**src/rtl/uart_pkg.sv**
```systemverilog
// Shared UART definitions: FSM state encoding and default bit timing,
// used by both the transmitter and the receiver.
package uart_pkg;

  localparam int DEFAULT_CLKS_PER_BIT = 32;

  localparam logic [2:0] ST_IDLE   = 3'd0;
  localparam logic [2:0] ST_START  = 3'd1;
  localparam logic [2:0] ST_DATA   = 3'd2;
  localparam logic [2:0] ST_PARITY = 3'd3;
  localparam logic [2:0] ST_STOP   = 3'd4;

endpackage

```
**src/rtl/uart_tx_if.sv**
```systemverilog
// Byte handshake between a host-side producer and the UART transmitter.
interface uart_tx_if;

  logic [7:0] tx_data;
  logic       tx_valid;
  logic       tx_ready;

  modport master (output tx_data, output tx_valid, input tx_ready);
  modport slave  (input tx_data, input tx_valid, output tx_ready);

endinterface

```
**src/rtl/uart_baud_cnt.sv**
```systemverilog
// Bit-period counter: counts 0..CLKS_PER_BIT-1 and flags the last cycle
// of each bit with tick. Held at zero while clear is high.
module uart_baud_cnt
  import uart_pkg::*;
#(
  parameter int CLKS_PER_BIT = DEFAULT_CLKS_PER_BIT
) (
  input  logic clk,
  input  logic rst_n,
  input  logic clear,
  output logic tick
);

  localparam int CNT_W = (CLKS_PER_BIT > 1) ? $clog2(CLKS_PER_BIT) : 1;
  localparam logic [CNT_W-1:0] LAST = CNT_W'(CLKS_PER_BIT - 1);

  logic [CNT_W-1:0] cnt;

  always_ff @(posedge clk or negedge rst_n) begin
    if (!rst_n) begin
      cnt <= '0;
    end else if (clear || cnt == LAST) begin
      cnt <= '0;
    end else begin
      cnt <= cnt + 1'b1;
    end
  end

  assign tick = !clear && (cnt == LAST);

endmodule

```
**src/rtl/uart_tx.sv**
```systemverilog
// UART transmitter, 8N1/8N2 LSB first with a fixed bit period.
// Define UART_TX_PARITY_EN to append an even-parity bit (8E1/8E2).
module uart_tx
  import uart_pkg::*;
#(
  parameter int CLKS_PER_BIT = DEFAULT_CLKS_PER_BIT,
  parameter int STOP_BITS    = 1
) (
  input  logic      clk,
  input  logic      rst_n,
  uart_tx_if.slave  bus,
  output logic      tx,
  output logic      tx_busy,
  output logic      tx_done
);

  logic [2:0] state;
  logic [2:0] state_next;
  logic [7:0] shift_reg;
  logic [2:0] bit_idx;
  logic       stop_idx;
  logic       stop_last;
  logic       tick;
  logic       accept;
  logic       line_next;
`ifdef UART_TX_PARITY_EN
  logic       parity_bit;
`endif

  uart_baud_cnt #(.CLKS_PER_BIT(CLKS_PER_BIT)) u_baud (
    .clk   (clk),
    .rst_n (rst_n),
    .clear (state == ST_IDLE),
    .tick  (tick)
  );

  assign accept    = bus.tx_valid && bus.tx_ready;
  assign stop_last = (STOP_BITS == 1) || stop_idx;

  always_comb begin
    state_next = state;
    case (state)
      ST_IDLE:  if (accept) state_next = ST_START;
      ST_START: if (tick) state_next = ST_DATA;
      ST_DATA: begin
        if (tick && bit_idx == 3'd7) begin
`ifdef UART_TX_PARITY_EN
          state_next = ST_PARITY;
`else
          state_next = ST_STOP;
`endif
        end
      end
`ifdef UART_TX_PARITY_EN
      ST_PARITY: if (tick) state_next = ST_STOP;
`endif
      ST_STOP:  if (tick && stop_last) state_next = ST_IDLE;
      default:  state_next = ST_IDLE;
    endcase
  end

  always_comb begin
    line_next = 1'b1;
    case (state)
      ST_START:  line_next = 1'b0;
      ST_DATA:   line_next = shift_reg[0];
`ifdef UART_TX_PARITY_EN
      ST_PARITY: line_next = parity_bit;
`endif
      default:   line_next = 1'b1;
    endcase
  end

  // Line outputs trail the FSM by one cycle, so the idle/ready state of
  // the FSM overlaps the last frame cycle and back-to-back frames leave
  // exactly one idle-high cycle between them.
  always_ff @(posedge clk or negedge rst_n) begin
    if (!rst_n) begin
      state        <= ST_IDLE;
      shift_reg    <= '0;
      bit_idx      <= '0;
      stop_idx     <= 1'b0;
      bus.tx_ready <= 1'b0;
      tx           <= 1'b1;
      tx_busy      <= 1'b0;
      tx_done      <= 1'b0;
`ifdef UART_TX_PARITY_EN
      parity_bit   <= 1'b0;
`endif
    end else begin
      state        <= state_next;
      bus.tx_ready <= (state_next == ST_IDLE);
      tx           <= line_next;
      tx_busy      <= (state != ST_IDLE);
      tx_done      <= (state == ST_STOP) && tick && stop_last;
      if (accept) begin
        shift_reg  <= bus.tx_data;
        bit_idx    <= '0;
        stop_idx   <= 1'b0;
`ifdef UART_TX_PARITY_EN
        parity_bit <= ^bus.tx_data;
`endif
      end else if (state == ST_DATA && tick) begin
        shift_reg <= shift_reg >> 1;
        bit_idx   <= bit_idx + 3'd1;
      end else if (state == ST_STOP && tick) begin
        stop_idx  <= ~stop_idx;
      end
    end
  end

endmodule

```
**src/flat_wrapper.sv**
```systemverilog
// flat-port wrapper written by rule: the top's interface ports become plain ports
module uart_tx_flat import uart_pkg::*;
#(
  parameter int CLKS_PER_BIT = DEFAULT_CLKS_PER_BIT,
  parameter int STOP_BITS    = 1
)
  (clk, rst_n, tx, tx_busy, tx_done, bus_tx_data, bus_tx_valid, bus_tx_ready);
  uart_tx_if bus_i ();
  input  logic clk;
  input  logic rst_n;
  output logic tx;
  output logic tx_busy;
  output logic tx_done;
  input wire logic [$bits(bus_i.tx_data)-1:0] bus_tx_data;
  input wire logic [$bits(bus_i.tx_valid)-1:0] bus_tx_valid;
  output wire logic [$bits(bus_i.tx_ready)-1:0] bus_tx_ready;
  assign bus_i.tx_data = bus_tx_data;
  assign bus_i.tx_valid = bus_tx_valid;
  assign bus_tx_ready = bus_i.tx_ready;
  uart_tx #(.CLKS_PER_BIT(CLKS_PER_BIT), .STOP_BITS(STOP_BITS)) u_core (.clk(clk), .rst_n(rst_n), .bus(bus_i), .tx(tx), .tx_busy(tx_busy), .tx_done(tx_done));
endmodule
```
**config.mk**
```make
export PLATFORM = ihp-sg13g2
export DESIGN_NAME = uart_tx_flat
export DESIGN_NICKNAME = d
export VERILOG_FILES = /design/src/rtl/uart_pkg.sv /design/src/rtl/uart_tx_if.sv /design/src/rtl/uart_baud_cnt.sv /design/src/rtl/uart_tx.sv /design/src/flat_wrapper.sv
export SDC_FILE = /design/constraint.sdc
export NUM_CORES = 1
export LEC_CHECK = 0
export BUFFER_PORTS_ARGS = -buffer_cell sg13g2_buf_2
export CAP_MARGIN = 15
export CORE_AREA = 20 20 91 94
export CTS_BUF_LIST = sg13g2_buf_8
export DETAILED_ROUTE_END_ITERATION = 10
export DIE_AREA = 0 0 111 114
export PLACE_DENSITY_LB_ADDON = 0.25
export SLEW_MARGIN = 10
export SYNTH_ARGS = -nofsm -noshare
export SYNTH_HDL_FRONTEND = slang
export SYNTH_SLANG_ARGS = --single-unit
```
**constraint.sdc**
```tcl
create_clock -name clk -period 1.4 [get_ports clk]
set_input_delay 0.14 -clock clk [delete_from_list [all_inputs] [get_ports clk]]
set_output_delay 0.14 -clock clk [all_outputs]
set_load 0.01 [all_outputs]
```
**ihp-sg13g2_excerpts/config.mk**
```make
# Excerpt of ihp-sg13g2/config.mk
# The design's config.mk overrides what is set with ?=.
export DONT_USE_CELLS += \
sg13g2_lgcp_1 \
sg13g2_sighold \
sg13g2_slgcp_1 \
sg13g2_dfrbp_2
export CORE_MARGIN ?= 17.5
export PLACE_DENSITY ?= 0.65
export MIN_ROUTING_LAYER    ?= Metal2
export MAX_ROUTING_LAYER    ?= Metal5
```
**ihp-sg13g2_excerpts/tech.lef**
```lef
# Excerpt of ihp-sg13g2/lef/sg13g2_tech.lef
LAYER Metal1
  TYPE ROUTING ;
  DIRECTION HORIZONTAL ;
  PITCH 0.42 ;
  WIDTH 0.16 ;
END Metal1
LAYER Metal2
  TYPE ROUTING ;
  DIRECTION VERTICAL ;
  PITCH 0.48 ;
  WIDTH 0.20 ;
END Metal2
LAYER Metal3
  TYPE ROUTING ;
  DIRECTION HORIZONTAL ;
  PITCH 0.42 ;
  WIDTH 0.20 ;
END Metal3
LAYER Metal4
  TYPE ROUTING ;
  DIRECTION VERTICAL ;
  PITCH 0.48 ;
  WIDTH 0.20 ;
END Metal4
LAYER Metal5
  TYPE ROUTING ;
  DIRECTION HORIZONTAL ;
  PITCH 0.42 ;
  WIDTH 0.20 ;
END Metal5
# Excerpt of ihp-sg13g2/lef/sg13g2_stdcell.lef
SITE CoreSite
  CLASS CORE ;
  SIZE 0.48 BY 3.78 ;
END CoreSite
```
**ihp-sg13g2_excerpts/setRC.tcl**
```tcl
# Excerpt of ihp-sg13g2/setRC.tcl
# kohm/um and pF/um, for estimates until the routed wires are extracted.
set_layer_rc -layer Metal2 -resistance 2.53519E-03 -capacitance 1.69121E-04
set_layer_rc -layer Metal3 -resistance 1.54329E-03 -capacitance 1.82832E-04
set_layer_rc -layer Metal4 -resistance 6.31424E-04 -capacitance 1.66454E-04
set_layer_rc -layer Metal5 -resistance 6.84051E-04 -capacitance 8.57431E-05
set_wire_rc -signal -resistance 2.07259E-03 -capacitance 1.73072E-04
set_wire_rc -clock -resistance 2.48603E-03 -capacitance 1.44812E-04
```
**ihp-sg13g2_excerpts/cells.lib**
```liberty
/* Excerpt of the cell library that the flow read, with its values unchanged. It holds, for a
   selection of cell families, the type with the most instances after synthesis of run 1. Some cells
   of the worst setup path after synthesis of run 1 are included. Some of that path's arcs have
   their delay table, with only the index points near the path's slews and loads. The other tables
   are samples, cut to their first index points. Other cells, attributes and tables are omitted. */
/* ihp-sg13g2/lib/sg13g2_stdcell_typ_1p20V_25C.lib */
library (sg13g2_stdcell_typ_1p20V_25C) {
  delay_model : table_lookup;
  capacitive_load_unit (1,pf);
  leakage_power_unit : "1pW";
  time_unit : "1ns";
  voltage_unit : "1V";
  input_threshold_pct_fall : 50;
  input_threshold_pct_rise : 50;
  nom_temperature : 25;
  nom_voltage : 1.2;
  output_threshold_pct_fall : 50;
  output_threshold_pct_rise : 50;
  slew_lower_threshold_pct_fall : 20;
  slew_lower_threshold_pct_rise : 20;
  slew_upper_threshold_pct_fall : 80;
  slew_upper_threshold_pct_rise : 80;
  operating_conditions (sg13g2_stdcell_typ_1p20V_25C) {
    process : 1;
    temperature : 25;
    voltage : 1.2;
  }
  power_lut_template (POWER_7x7ds1) {
    variable_1 : input_transition_time;
    variable_2 : total_output_net_capacitance;
  }
  lu_table_template (TIMING_DELAY_7x7ds1) {
    variable_1 : input_net_transition;
    variable_2 : total_output_net_capacitance;
  }
  power_lut_template (passive_POWER_7x1ds1) {
    variable_1 : input_transition_time;
  }
  cell (sg13g2_a21oi_1) {
    area : 9.072;
    cell_leakage_power : 114.477;
    pin (Y) {
      direction : "output";
      function : "!((A1*A2)+B1)";
      max_capacitance : 0.3;
    }
    pin (A1) {
      direction : "input";
      capacitance : 0.00301392;
      rise_capacitance : 0.00298592;
      fall_capacitance : 0.00304192;
    }
    pin (A2) {
      direction : "input";
      capacitance : 0.00304949;
      rise_capacitance : 0.00309582;
      fall_capacitance : 0.00300316;
    }
    pin (B1) {
      direction : "input";
      capacitance : 0.00287829;
      rise_capacitance : 0.0029488;
      fall_capacitance : 0.00280779;
    }
  }
  cell (sg13g2_and4_1) {
    area : 14.5152;
    pin (X) {
      direction : "output";
      function : "(A*B*C*D)";
      max_capacitance : 0.3;
      timing () {
        related_pin : "D";
        timing_sense : positive_unate;
        timing_type : combinational;
        cell_rise (TIMING_DELAY_7x7ds1) {
          index_1 ("0.0186, 0.0966");
          index_2 ("0.001, 0.0234");
          values ( \
            "0.139669, 0.222515", \
            "0.167619, 0.250848" \
          );
        }
      }
    }
    pin (A) {
      direction : "input";
      capacitance : 0.00236977;
      rise_capacitance : 0.0023564;
      fall_capacitance : 0.00238314;
    }
    pin (B) {
      direction : "input";
      capacitance : 0.00249579;
      rise_capacitance : 0.00253026;
      fall_capacitance : 0.00246131;
    }
    pin (C) {
      direction : "input";
      capacitance : 0.00249119;
      rise_capacitance : 0.00253497;
      fall_capacitance : 0.00244741;
    }
    pin (D) {
      direction : "input";
      capacitance : 0.00249915;
      rise_capacitance : 0.00255237;
      fall_capacitance : 0.00244592;
    }
  }
  cell (sg13g2_buf_8) {
    area : 23.5872;
    pin (X) {
      direction : "output";
      function : "A";
      max_capacitance : 2.4;
      timing () {
        related_pin : "A";
        timing_sense : positive_unate;
        timing_type : combinational;
        cell_rise (TIMING_DELAY_7x7ds1) {
          index_1 ("0.0186, 0.0966");
          index_2 ("0.001, 0.1872");
          values ( \
            "0.0558704, 0.128711", \
            "0.0936785, 0.167695" \
          );
        }
      }
    }
    pin (A) {
      direction : "input";
      capacitance : 0.00856578;
      rise_capacitance : 0.00870885;
      fall_capacitance : 0.00842272;
    }
  }
  cell (sg13g2_dfrbpq_1) {
    area : 48.9888;
    cell_leakage_power : 510.516;
    pin (Q) {
      direction : "output";
      function : "IQ";
      max_capacitance : 0.3;
      timing () {
        related_pin : "CLK";
        timing_sense : non_unate;
        timing_type : rising_edge;
        cell_rise (TIMING_DELAY_7x7ds1) {
          index_1 ("0.0186, 0.0966, 0.174");
          index_2 ("0.001, 0.0234, 0.039");
          values ( \
            "0.156312, 0.221556, 0.264872", \
            "0.193883, 0.259702, 0.303134", \
            "0.219552, 0.28525, 0.328671" \
          );
        }
      }
    }
    pin (CLK) {
      direction : "input";
      capacitance : 0.00276968;
      rise_capacitance : 0.00296935;
      fall_capacitance : 0.00253673;
      internal_power () {
        rise_power (passive_POWER_7x1ds1) {
          index_1 ("0.0186, 0.0966");
          values ( \
            "0.0110468, 0.0106605" \
          );
        }
      }
    }
    pin (D) {
      direction : "input";
      capacitance : 0.00141962;
      rise_capacitance : 0.00140953;
      fall_capacitance : 0.00142972;
    }
    pin (RESET_B) {
      direction : "input";
      capacitance : 0.00508666;
      rise_capacitance : 0.00509659;
      fall_capacitance : 0.00507838;
    }
    ff (IQ,IQN) {
      clear : "RESET_B'";
      clocked_on : "CLK";
      next_state : "D";
    }
  }
  cell (sg13g2_mux2_1) {
    area : 18.144;
    cell_leakage_power : 246.339;
    pin (X) {
      direction : "output";
      function : "(!S*A0)+(S*A1)";
      max_capacitance : 0.3;
      timing () {
        related_pin : "A1";
        timing_sense : positive_unate;
        timing_type : combinational;
        cell_fall (TIMING_DELAY_7x7ds1) {
          index_1 ("0.0186, 0.0966");
          index_2 ("0.001, 0.0234, 0.039");
          values ( \
            "0.0969935, 0.171768, 0.209285", \
            "0.128675, 0.204437, 0.242149" \
          );
        }
      }
      internal_power () {
        related_pin : "S";
        rise_power (POWER_7x7ds1) {
          index_1 ("0.0186, 0.0966");
          index_2 ("0.001, 0.0234");
          values ( \
            "0.00907677, 0.00945737", \
            "0.00898543, 0.00934673" \
          );
        }
      }
    }
    pin (A0) {
      direction : "input";
      capacitance : 0.00278055;
      rise_capacitance : 0.00282301;
      fall_capacitance : 0.00273808;
    }
    pin (A1) {
      direction : "input";
      capacitance : 0.00288461;
      rise_capacitance : 0.0029269;
      fall_capacitance : 0.00284232;
    }
    pin (S) {
      direction : "input";
      capacitance : 0.00505031;
      rise_capacitance : 0.00509659;
      fall_capacitance : 0.00500403;
    }
  }
  cell (sg13g2_nand2_1) {
    area : 7.2576;
    cell_leakage_power : 81.2456;
    pin (Y) {
      direction : "output";
      function : "!(A*B)";
      max_capacitance : 0.3;
    }
    pin (A) {
      direction : "input";
      capacitance : 0.00288593;
      rise_capacitance : 0.00292764;
      fall_capacitance : 0.00284422;
    }
    pin (B) {
      direction : "input";
      capacitance : 0.00297812;
      rise_capacitance : 0.00309603;
      fall_capacitance : 0.0028602;
    }
  }
  cell (sg13g2_nor2_1) {
    area : 7.2576;
    cell_leakage_power : 82.9235;
    pin (Y) {
      direction : "output";
      function : "!(A+B)";
      max_capacitance : 0.3;
    }
    pin (A) {
      direction : "input";
      capacitance : 0.00304068;
      rise_capacitance : 0.00301218;
      fall_capacitance : 0.00306918;
    }
    pin (B) {
      direction : "input";
      capacitance : 0.00291906;
      rise_capacitance : 0.00299277;
      fall_capacitance : 0.00284534;
    }
  }
}
```
; ---- Word level (Yosys, flattened, before mapping)
; Index checks and enable logic that the tools add are counted.
[totals]
reg_bits = 23
inputBits = 11
output_inout_bits = 4
[op_classes]
n_addsub = 2
n_eq_ne = 5
mux = 11
reduce_logical = 11
[ops]
columns = op, count
row1 = $mux 3, 6
row2 = $mux 8, 2
row3 = $pmux 3 s4, 1
row4 = $eq 3x3->1 const B, 2
row5 = $logic_not 3->1, 2
row6 = $add 5x1->5 const B, 1
row7 = $eq 5x5->1 const B, 1
row8 = $logic_and 1x1->1, 5
row9 = $mux 5, 1
row10 = $add 3x1->3 const B, 1
row11 = $eq 3x1->1 const B, 1
row12 = $eq 3x2->1 const B, 1
row13 = $reduce_bool 3->1, 1
row14 = $pmux 1 s2, 1
row15 = $reduce_bool 2->1, 1
row16 = $logic_not 1->1, 1
row17 = $logic_or 1x1->1, 1

; ---- Logic depth before layout (Yosys ltp)
; Gate-level depths: netlist of run 1.
[logic_depth]
depth_word = 7
ltp_mapped = 6

; ---- By module
; A second synthesis of run 1 with hierarchy kept.
[unflattened]
hier_cells = 99
area_unflattened_um2 = 1992.1
[by_module_without_submodules]
columns = mod, n_inst, cells_each, area_each_um2, seq_area_each_um2
row1 = uart_tx, 1, 80, 1611.1, 881.8
row2 = uart_baud_cnt, 1, 19, 381.0, 244.9

; ---- Least setup slack after synthesis of run 1
; OpenSTA, ideal clock, no wires.
[synth_timing]
path_type = register to register
start = register u_core.u_baud.cnt[0]
end = register u_core.shift_reg[6]
setup_time_ns = 0.122
arrival_ns = 0.959
slack_ns = 0.319
stages_incl_launch_ff = 6
period_less_slack_ns = 1.081
path_cell_list = dfrbpq_1 and4_2 and4_1 buf_8 mux2_1 mux2_1
[synth_between]
elab_chain_cells = 4
[synth_rtl]
columns = item, line
row1 = from (decl), uart_baud_cnt.sv:17  ; logic [CNT_W-1:0] cnt;
row2 = from (signal assigned), uart_baud_cnt.sv:25  ; cnt <= cnt + 1'b1;
row3 = $eq 5x5->1, uart_baud_cnt.sv:29  ; assign tick = !clear && (cnt == LAST);
row4 = $logic_and 1x1->1, uart_baud_cnt.sv:29
row5 = $logic_and 1x1->1, uart_tx.sv:103  ; end else if (state == ST_DATA && tick) begin
row6 = $reduce_bool 2->1 (no source line), --
row7 = to (signal assigned), uart_tx.sv:97  ; shift_reg <= bus.tx_data;
row8 = to (signal assigned), uart_tx.sv:104  ; shift_reg <= shift_reg >> 1;
row9 = to (decl), uart_tx.sv:19  ; logic [7:0] shift_reg;
; Every way passes these cells.
; A chain may end at the register's enable or synchronous reset.

; ---- Worst setup path after layout of run 1
; Ends and elaborated chain as after synthesis.

; ---- Use of the excerpt's cells after synthesis of run 1
[synth_cell_usage]
columns = lib_cell, count, total_area_um2
row1 = dfrbpq_1, 23, 1126.7
row2 = mux2_1, 14, 254.0
row3 = nor2_1, 10, 72.6
row4 = nand2_1, 6, 43.5
row5 = a21oi_1, 5, 45.4
row6 = buf_8, 2, 47.2
row7 = and4_1, 1, 14.5
row8 = types not in the excerpt (17), 33, 350.2
row9 = all cells, 94, 1954.1

; ---- Cell delays on the worst setup path before layout of run 1
; OpenSTA, ideal clock, no wires.
[synth_launch]
path_type = register to register
launch_clock_arrival_ns = 0.0000
[synth_path_arcs]
columns = lib_cell, arc, edge_in_out, in_slew_ns, fanout, load_cap_pF, cell_delay_ns
row1 = dfrbpq_1, CLK to Q, rise to rise, 0.0000, 6, 0.0200, 0.2026
row2 = and4_2, D to X, rise to rise, 0.0901, 4, 0.0139, 0.2221
row3 = and4_1, D to X, rise to rise, 0.0633, 1, 0.0087, 0.1843
row4 = buf_8, A to X, rise to rise, 0.0610, 9, 0.0442, 0.0935
row5 = mux2_1, S to X, rise to fall, 0.0370, 1, 0.0028, 0.1519
row6 = mux2_1, A1 to X, fall to fall, 0.0350, 1, 0.0014, 0.1051
[synth_capture]
arrival_ns = 0.9594
required_ns = 1.2782
slack_ns = 0.3189

==> reports/metrics.cfg, run 1 <==
[clocking]
ctsRootBufferMaster=buf_8
clock_path_buffers=2
cts.sinks=23
insertion_delay_ps=140
cts-hold-fix-buffers=0
numCtsBuffers=5
cts.htree.levels=2
clk_pin_slew_ps=30
cts_tree=done
postCtsSetupRepairBufs=0
cts_resized=0

[layout]
nNetsFinal=131
antenna_cells=0
layout_commonest_cell=dfrbpq_1
layout_common_cells=dfrbpq_1, mux2_1, buf_2
syn_to_final_growth_pct=13.00
design_area_um2=2208
largest_reg_flops=8
drive_gt1_share_pct=17.65
filler_cell_count=286

[global_routing]
grt_max_degree=9
grt_pass1_vias=795
grt_antenna_before_repair=0
grt.overflow.total=0
grt_use_total_pct=3.518
grt_pass1_wl_mm=4.744

[timing]
worst_slew_pin_slew_ps=365.8
hold_violations=0
fin_setup_tns_ps=0
setup_slack_ps=170.9
slew_viol_final=0
fmax_mhz=813.6
period_share_pct=87.79
skew_ps=1.397
setup_viol=0
fanout_violations=0
relSlewSlack_pct=85.41
finalCriticalPeriod_ps=1229
rsz0062_at_grt=false

[drt]
drt-pass1-iter-count=4
routed-via-count=746
drc=0
dr_wl_metal4_um=47
wl_per_cell_um=24.65
wl_metal2_mm=1.582
via_per_inst=6.269
wl_metal3_mm=1.303
ant_nets=0
drt-initial-drc-count=46
wl_mm=2.933

[die]
taps=0
start_util_pct=40.70
coreArea_um2=4801
die_area_um2=12650
fp.dieH_um=114
io_pins=15
row_count=18
die_w_um=111

[power]
cellLeakagePower_nw=172.7
p_per_area_nw_per_um2=940.6
ir_drop_mv=6.202

[yosys]
yosysWarningCount=1
synth_area_per_cell_um2=20.79
ys_ff_latch=23
seq_area_frac_synth_pct=57.66
synthCells=94
syn_nets=105
synth_area_um2=1954
yosysTopAreaCell=dfrbpq_1
ys_top_cells_by_area=dfrbpq_1, mux2_1, nor2_1
yosysTopAreaCellShare_pct=57.66
synth.distinct_cells=24

[placement]
pre_cts_slack_ps=179.2
hpwl_mm=2.257
dpl_cell_area_um2=2085
io_buffers=14
place.gp.congestion=0.4814

[flow_run]
max_cap_viol_count=0

[worst_setup_path]
arrival_ps=1250
reg2regPathDepth=4
worst-r2r-setup-slack_ps=170
crit_type=flop to flop
startpoint_type=flop
r2r-end=u_core.shift_reg[6]$_DFFE_PN0P_
endpoint_kind=flop
worstPathRequired_ps=1420
reg2reg_from=u_core.u_baud.cnt[0]$_DFF_PN0_
path_max_fanout=8

[worst_hold_path]
hold_start=bus_tx_data[7]
hold_class=primary input to flop
hold_depth=3
min_to=u_core.shift_reg[7]$_DFFE_PN0P_

[status]
status=completed

==> cell usage after synthesis, drive strengths merged <==
library cell,count
a21oi,5
a221oi,1
and2,1
and4,2
buf,2
dfrbpq,23
inv,3
mux2,14
nand2,6
nand2b,3
nand3,3
nand3b,1
nand4,2
nor2,10
nor2b,2
nor3,5
nor4,1
o21ai,2
or2,1
or3,1
xnor2,4
xor2,2
==> worst max-delay path by stage <==
stage	start	endpoint	slack, ps	depth (start not counted)
final	u_core.u_baud.cnt[0]$_DFF_PN0_	u_core.shift_reg[6]$_DFFE_PN0P_	170	4
after detailed placement	u_core.u_baud.cnt[0]$_DFF_PN0_	u_core.shift_reg[6]$_DFFE_PN0P_	180	4
after floorplan	u_core.u_baud.cnt[0]$_DFF_PN0_	u_core.shift_reg[6]$_DFFE_PN0P_	320	5
after CTS	u_core.u_baud.cnt[0]$_DFF_PN0_	u_core.shift_reg[6]$_DFFE_PN0P_	170	4
after global placement	u_core.u_baud.cnt[0]$_DFF_PN0_	u_core.shift_reg[6]$_DFFE_PN0P_	220	4
after global routing	u_core.u_baud.cnt[0]$_DFF_PN0_	u_core.shift_reg[0]$_DFFE_PN0P_	110	4
==> cell families after synthesis <==
| group | Yosys count | share of synthesized area (%) |
|---|---|---|
| compound gates | 8 | 3.993 |
| xor+xnor | 6 | 4.457 |
| buf+inv | 5 | 3.250 |
| flops | 23 | 57.66 |
| mux | 14 | 13.00 |
| simple gates | 38 | 17.64 |
==> critical path: stages, from the launching register on <==
cell	delay, ps
dfrbpq_1	230
and4_2	240
and4_1	310
mux2_1	210
mux2_1	110
==> layout make-up <==
class | count | area, um2 | share of cell area (%)
timing repair buffer | 21 | 177.8 | 8.053
inverter | 3 | 16.33 | 0.7395
sequential | 23 | 1127 | 51.03
clock inverter | 1 | 5.443 | 0.2465
clock buffer | 5 | 117.9 | 5.341
multi-input combinational | 66 | 763.9 | 34.59
==> routing by layer <==
metal	global-route usage (%)	share of wire (%)
Metal3	5.480	44
Metal5	0	0
Metal4	0	1.6
Metal2	9.119	54
==> stage by stage <==
step / total power [mW] / cells / util [%] / hold slack, ps
3_3_place_gp: 1.657 / 113 / 43.42 / 284.1
2_1_floorplan: 1.574 / 94 / - / 235.6
4_1_cts: 2.099 / 119 / 45.99 / 160.3
6_report: 2.077 / 119 / 45.99 / 169.2
3_5_place_dp: 1.665 / 113 / 43.42 / 293.4
5_1_grt: 2.177 / 119 / 45.99 / 177.8
==> where the power goes <==
part | total (mW) | internal, mW | switching, mW
registers | 1.30 | 1.20 | 0.0966
logic | 0.354 | 0.210 | 0.143
clock network | 0.424 | 0.265 | 0.159
total | 2.08 | 1.68 | 0.399
(Power assumes the default switching activity.)
==> run 2: changes to the inputs <==
CTS_BUF_LIST = sg13g2_buf_4   (was sg13g2_buf_8)
CTS_CLUSTER_SIZE = 5   (was default)
clock period = 1.55 ns   (was 1.4 ns; I/O delays follow)
==> run 2 against run 1 <==
  * Sequential share of layout area up 1.1 points
  * Largest power group unchanged
  * Final cell count unchanged
  * Utilization is 0.94 points lower
  * Non-clock buffer count stayed put
  * Highest routed layer is now Metal3
  * Count of clock-buffer cells in the layout stayed put
  * Sequential cell count unchanged
  * Fmax grew 0.33%
  * Clock power decreased by 43%
  * Critical path type unchanged
  * Register-to-register slack better by 150 ps
  * First-iteration DRC count fell by 37%
  * Hold slack worse by 42 ps
==> reports/metrics.cfg, run 2 (same netlist as run 1, synthesis figures left out) <==
[worst_setup_path]
endpoint_kind=flop  ; unchanged
path_max_fanout=8  ; unchanged
cp_slowest_stage_delay_ps=310  ; about the same
worstPathRequired_ps=1620  ; was 1420 ps
slowest_stage=and4_1  ; unchanged
crit_chain=and4_2 -> and4_1 -> mux2_1 -> mux2_1  ; unchanged
startpoint_type=flop  ; unchanged
arrival_ps=1300  ; was 1250 ps
crit_type=flop to flop  ; unchanged
cpMostUsedCell=mux2_1  ; unchanged

[drt]
drt-pass1-iter-count=3  ; was 4
wl_mm=2.781  ; was 2.933 mm
via_per_inst=6.034  ; was 6.269
drt-initial-drc-count=29  ; was 46
dr_wl_metal4_um=0  ; was 47 um
drc=0  ; unchanged
wl_metal2_mm=1.525  ; was 1.582 mm
wl_metal3_mm=1.256  ; was 1.303 mm
routed-via-count=718  ; was 746
wl_per_cell_um=23.37  ; was 24.65 um
ant_nets=0  ; unchanged

[die]
fp.dieH_um=114  ; unchanged
row_count=18  ; unchanged
taps=0  ; unchanged
die_area_um2=12650  ; unchanged
die_w_um=111  ; unchanged
coreArea_um2=4801  ; unchanged
io_pins=15  ; unchanged
start_util_pct=40.70  ; unchanged

[timing]
fmax_mhz=816.3  ; was 813.6 MHz
setup_viol=0  ; unchanged
worst_slew_pin_slew_ps=360.0  ; was 365.8 ps
finalCriticalPeriod_ps=1225  ; was 1229 ps
relSlewSlack_pct=85.64  ; was 85.41%
skew_ps=2.661  ; was 1.397 ps
fanout_violations=0  ; unchanged
slew_viol_final=0  ; unchanged
hold_violations=0  ; unchanged
period_share_pct=79.03  ; was 87.79%
fin_setup_tns_ps=0  ; unchanged
rsz0062_at_grt=false  ; unchanged

[placement]
hpwl_mm=2.185  ; was 2.257 mm
io_buffers=14  ; unchanged
dp_cells=113  ; unchanged
place.gp.congestion=0.4842  ; was 0.4814

[worst_hold_path]
hold_class=primary input to flop  ; unchanged

[clocking]
cts-hold-fix-buffers=0  ; unchanged
cts_resized=0  ; unchanged
cts_tree=done  ; unchanged
clock_path_buffers=2  ; unchanged
insertion_delay_ps=190  ; was 140 ps
ctsRootBufferMaster=buf_4  ; was buf_8
cts.htree.levels=2  ; unchanged
numCtsBuffers=5  ; unchanged
postCtsSetupRepairBufs=0  ; unchanged
cts.sinks=23  ; unchanged
clk_pin_slew_ps=40  ; was 30 ps

[layout]
layout.cells.non_filler=119  ; unchanged
syn_to_final_growth_pct=10.68  ; was 13.00%
layout_commonest_cell=dfrbpq_1  ; unchanged
largest_reg_flops=8  ; unchanged
nNetsFinal=131  ; unchanged
layout_common_cells=dfrbpq_1, mux2_1, buf_2  ; unchanged
antenna_cells=0  ; unchanged
postLayoutCoreUtil_pct=45.05  ; was 45.99%
drive_gt1_share_pct=17.65  ; unchanged

[power]
seqPwrFrac_pct=67.6  ; was 62.5%
switching_share_pct=19.43  ; was 19.21%
cellLeakagePower_nw=172.5  ; was 172.7 nW
p_clk_share_pct=13.9  ; was 20.4%
comb_power_share_pct=18.5  ; was 17.0%
switching_power_uw=336.0  ; was 399.1 uW
internal_power_mw=1.393  ; was 1.678 mW
p_per_area_nw_per_um2=799.6  ; was 940.6 nW/um2
ir_drop_mv=3.409  ; was 6.202 mV

[global_routing]
grt_use_total_pct=3.311  ; was 3.518%
grt_antenna_before_repair=0  ; unchanged
grt_max_degree=9  ; unchanged
grt_pass1_vias=720  ; was 795
grt_pass1_wl_mm=4.428  ; was 4.744 mm
grt.overflow.total=0  ; unchanged

[status]
status=completed  ; unchanged

[flow_run]
max_cap_viol_count=0  ; unchanged

## run 2: changes by cell type in the layout (fill, tap and decap cells not counted)
cell   previous run  this run
buf_4             0         5
buf_8             5         0
## run 2: final timing paths
path,endpoint,slack (ps),depth (start not counted),start
max in group asynchronous,u_core.shift_reg[5]$_DFFE_PN0P_,1090,2,rst_n
min in group asynchronous,u_core.state[0]$_DFF_PN0_,190,1,rst_n
worst max-delay path,u_core.shift_reg[6]$_DFFE_PN0P_,330,4,u_core.u_baud.cnt[0]$_DFF_PN0_
worst max register to register,u_core.shift_reg[6]$_DFFE_PN0P_,330,4,u_core.u_baud.cnt[0]$_DFF_PN0_
worst min-delay path,u_core.shift_reg[7]$_DFFE_PN0P_,130,3,bus_tx_data[7]
worst min register to register,u_core.shift_reg[7]$_DFFE_PN0P_,300,2,u_core.shift_reg[7]$_DFFE_PN0P_
## run 2: power by group through the flow
stage / combinational [mW] / sequential [mW] / clock [mW]
floorplan: 0.260 / 1.16 / 0
global placement: 0.321 / 1.18 / 0
detailed placement: 0.322 / 1.18 / 0
CTS: 0.326 / 1.17 / 0.252
global route: 0.356 / 1.19 / 0.273
finish: 0.320 / 1.17 / 0.241
## run 2: critical path, delay by kind of cell, from the launching register on
family        cells  cell delay, ps
mux               2             320
flops             1             240
simple gates      2             550
## run 2: cell type report
class                      instances  area [um2]
multi-input combinational         66       763.9
clock buffer                       5       72.58
sequential                        23        1127
clock inverter                     1       5.443
inverter                           3       16.33
timing repair buffer              21       177.8
fill                             295        2638
## run 2: per-stage QoR
stage	setup WS (ps)	total power [mW]	cell area (um2)	hold WS (ps)
floorplan	468.9	1.422	1954	250.6
global placement	368.5	1.497	2085	284.6
global route	268.0	1.815	2163	125.8
CTS	314.4	1.751	2163	117.8
detailed placement	331.7	1.506	2085	288.8
finish	325.0	1.729	2163	127.1
## run 2: routing by layer
layer	vias up	part of all wire (%)	global-route usage (%)
Metal5	-	0	0
Metal3	0	45	5.338
Metal2	318	55	8.333
Metal1	400	-	-
Metal4	0	0	0
==> run 3: changes to the inputs <==
clock period = 1 ns   (was 1.55 ns; I/O delays follow)
==> run 3 against run 2 <==
  * Routed wire length rose by 14%
  * First-iteration DRC count rose by 45%
  * Via count rose by 12%
  * Clock skew rose by 5.8 ps
  * Clock power rose by 64%
  * Count of clock-buffer cells in the layout did not move
  * Sequential share of layout area fell by 2.8 points
  * The flow now finishes with violations (negative setup slack)
  * Non-clock buffer count rose by 11
  * Final cell count rose by 11%
==> reports/metrics.cfg, run 3 (same netlist as run 1, synthesis figures left out) <==
[layout]
design_area_um2=2299  ; was 2163 um2
postLayoutCoreUtil_pct=47.88  ; was 45.05%
largest_reg_flops=8  ; unchanged
drive_gt1_share_pct=24.24  ; was 17.65%
antenna_cells=0  ; unchanged
nNetsFinal=142  ; was 131
layout_commonest_cell=dfrbpq_1  ; unchanged
syn_to_final_growth_pct=17.64  ; was 10.68%
layout_common_cells=dfrbpq_1, buf_2, mux2_1  ; was dfrbpq_1, mux2_1, buf_2

[power]
switching_share_pct=20.59  ; was 19.43%
comb_power_share_pct=21.7  ; was 18.5%
switching_power_uw=575.4  ; was 336.0 uW
ir_drop_mv=6.536  ; was 3.409 mV
seqPwrFrac_pct=64.2  ; was 67.6%
total_power_mw=2.794  ; was 1.729 mW
cellLeakagePower_nw=166.6  ; was 172.5 nW
internal_power_mw=2.219  ; was 1.393 mW
p_per_area_nw_per_um2=1215  ; was 799.6 nW/um2
p_clk_share_pct=14.1  ; was 13.9%

[worst_setup_path]
crit_type=flop to flop  ; unchanged
reg2regPathDepth=5  ; was 4
worstPathRequired_ps=1080  ; was 1620 ps
reg2reg_from=u_core.u_baud.cnt[0]$_DFF_PN0_  ; unchanged
cpMostUsedCell=mux2_1  ; unchanged
slowest_stage=dfrbpq_2  ; was and4_1
cp_slowest_stage_delay_ps=190  ; was 310 ps
worst-r2r-setup-slack_ps=-20  ; was 330 ps
endpoint_kind=flop  ; unchanged
startpoint_type=flop  ; unchanged
arrival_ps=1090  ; was 1300 ps
path_max_fanout=8  ; unchanged
r2r-end=u_core.shift_reg[0]$_DFFE_PN0P_  ; was u_core.shift_reg[6]$_DFFE_PN0P_
crit_chain=and4_2 -> and4_1 -> buf_8 -> mux2_1 -> mux2_1  ; was and4_2 -> and4_1 -> mux2_1 -> mux2_1

[drt]
drt-initial-drc-count=42  ; was 29
drt-pass1-iter-count=4  ; was 3
routed-via-count=806  ; was 718
via_per_inst=6.106  ; was 6.034
ant_nets=0  ; unchanged
drc=0  ; unchanged
wl_mm=3.179  ; was 2.781 mm
wl_per_cell_um=24.08  ; was 23.37 um

[timing]
hold_violations=0  ; unchanged
finalCriticalPeriod_ps=1017  ; was 1225 ps
fmax_mhz=983.5  ; was 816.3 MHz
setup_viol=3  ; was 0
relSlewSlack_pct=91.49  ; was 85.64%
fanout_violations=0  ; unchanged
hold_slack_ps=70.82  ; was 127.1 ps
rsz0062_at_grt=true  ; was false
setup_slack_ps=-16.82  ; was 325.0 ps
period_share_pct=101.7  ; was 79.03%
skew_ps=8.508  ; was 2.661 ps
fin_setup_tns_ps=-26.29  ; was 0 ps
slew_viol_final=0  ; unchanged
worst_slew_pin_slew_ps=213.3  ; was 360.0 ps

[clocking]
ctsRootBufferMaster=buf_4  ; unchanged
numCtsBuffers=5  ; unchanged
insertion_delay_ps=190  ; about the same
clk_pin_slew_ps=50  ; was 40 ps
cts.sinks=23  ; unchanged
cts.htree.levels=2  ; unchanged
cts_tree=done  ; unchanged
clock_path_buffers=2  ; unchanged

[placement]
dpl_cell_area_um2=2181  ; was 2085 um2
place.gp.congestion=0.4698  ; was 0.4842
hpwl_mm=2.469  ; was 2.185 mm
io_buffers=14  ; unchanged

[die]
io_pins=15  ; unchanged
taps=0  ; unchanged
fp.dieH_um=114  ; unchanged
die_w_um=111  ; unchanged
die_area_um2=12650  ; unchanged
row_count=18  ; unchanged
start_util_pct=40.70  ; unchanged
coreArea_um2=4801  ; unchanged

[flow_run]
max_cap_viol_count=0  ; unchanged

[worst_hold_path]
hold_depth=3  ; unchanged
hold_start=bus_tx_data[7]  ; unchanged
hold_class=primary input to flop  ; unchanged
min_to=u_core.shift_reg[7]$_DFFE_PN0P_  ; unchanged

[global_routing]
grt_use_total_pct=3.973  ; was 3.311%
grt.overflow.total=0  ; unchanged
grt_pass1_vias=870  ; was 720
grt_pass1_wl_mm=5.400  ; was 4.428 mm
grt_max_degree=9  ; unchanged
grt_antenna_before_repair=0  ; unchanged

[status]
status=complete, but fails checks  ; was completed
violations=negative setup slack

run 3: cell types whose count changed in the layout (fill, tap and decap cells not counted):
cell / change
buf_1: +6
buf_2: +4
buf_8: +1
dfrbpq_1: -4
dfrbpq_2: +4
inv_1: +2
nor2_1: -1
nor2_2: +1
nor4_1: -1
nor4_2: +1
run 3: power by group through the flow:
stage | Combinational, mW | Clock [mW] | Sequential (mW)
after CTS | 0.607 | 0.408 | 1.80
after global routing | 0.679 | 0.442 | 1.82
final | 0.605 | 0.395 | 1.79
after global placement | 0.566 | 0 | 1.80
after detailed placement | 0.588 | 0 | 1.82
after floorplan | 0.403 | 0 | 1.81
run 3: through the flow:
step                      setup slack (ps)  std cells
after floorplan                     -18.89         94
after global placement               12.96        123
after CTS                           -17.67        132
final                               -16.82        132
after global routing                -53.36        132
after detailed placement            -15.39        123
run 3: repair_timing:
action,in CTS,in global routing
pin swaps,0,5
gates resized for setup,1,5
gates cloned,0,0
setup buffers,1,1
endpoints found under the setup margin,7,13
hold buffers,0,0
run 3: layer usage:
layer	routed length, um	track usage, %
Metal5	3	0
Metal4	105	0
Metal3	1385	6.019
Metal2	1684	10.53
run 3: layout make-up:
cell class	instances	area, um2
multi-input cells	66	778.4
flip-flops and latches	23	1134
repair buffers	32	281.2
inverters	3	16.33
fillers	285	2502
clock inverters	3	16.33
clock buffers	5	72.58
run 3: critical path: cells and delay by family (launching register included):
| family | cells | cell delay, ps |
|---|---|---|
| AND/OR/NAND/NOR | 2 | 330 |
| multiplexers | 2 | 280 |
| buffers and inverters | 1 | 90 |
| flip-flops | 1 | 190 |
run 3: worst max path at each step:
stage	slack, ps	startpoint	to
final	-20	u_core.u_baud.cnt[0]$_DFF_PN0_	u_core.shift_reg[0]$_DFFE_PN0P_
after detailed placement	-20	u_core.u_baud.cnt[3]$_DFF_PN0_	u_core.shift_reg[6]$_DFFE_PN0P_
after CTS	-20	u_core.u_baud.cnt[3]$_DFF_PN0_	u_core.shift_reg[6]$_DFFE_PN0P_
after floorplan	-20	u_core.u_baud.cnt[1]$_DFF_PN0_	u_core.shift_reg[6]$_DFFE_PN0P_
after global routing	-50	u_core.u_baud.cnt[0]$_DFF_PN0_	u_core.shift_reg[6]$_DFFE_PN0P_
after global placement	10	u_core.u_baud.cnt[3]$_DFF_PN0_	u_core.shift_reg[5]$_DFFE_PN0P_
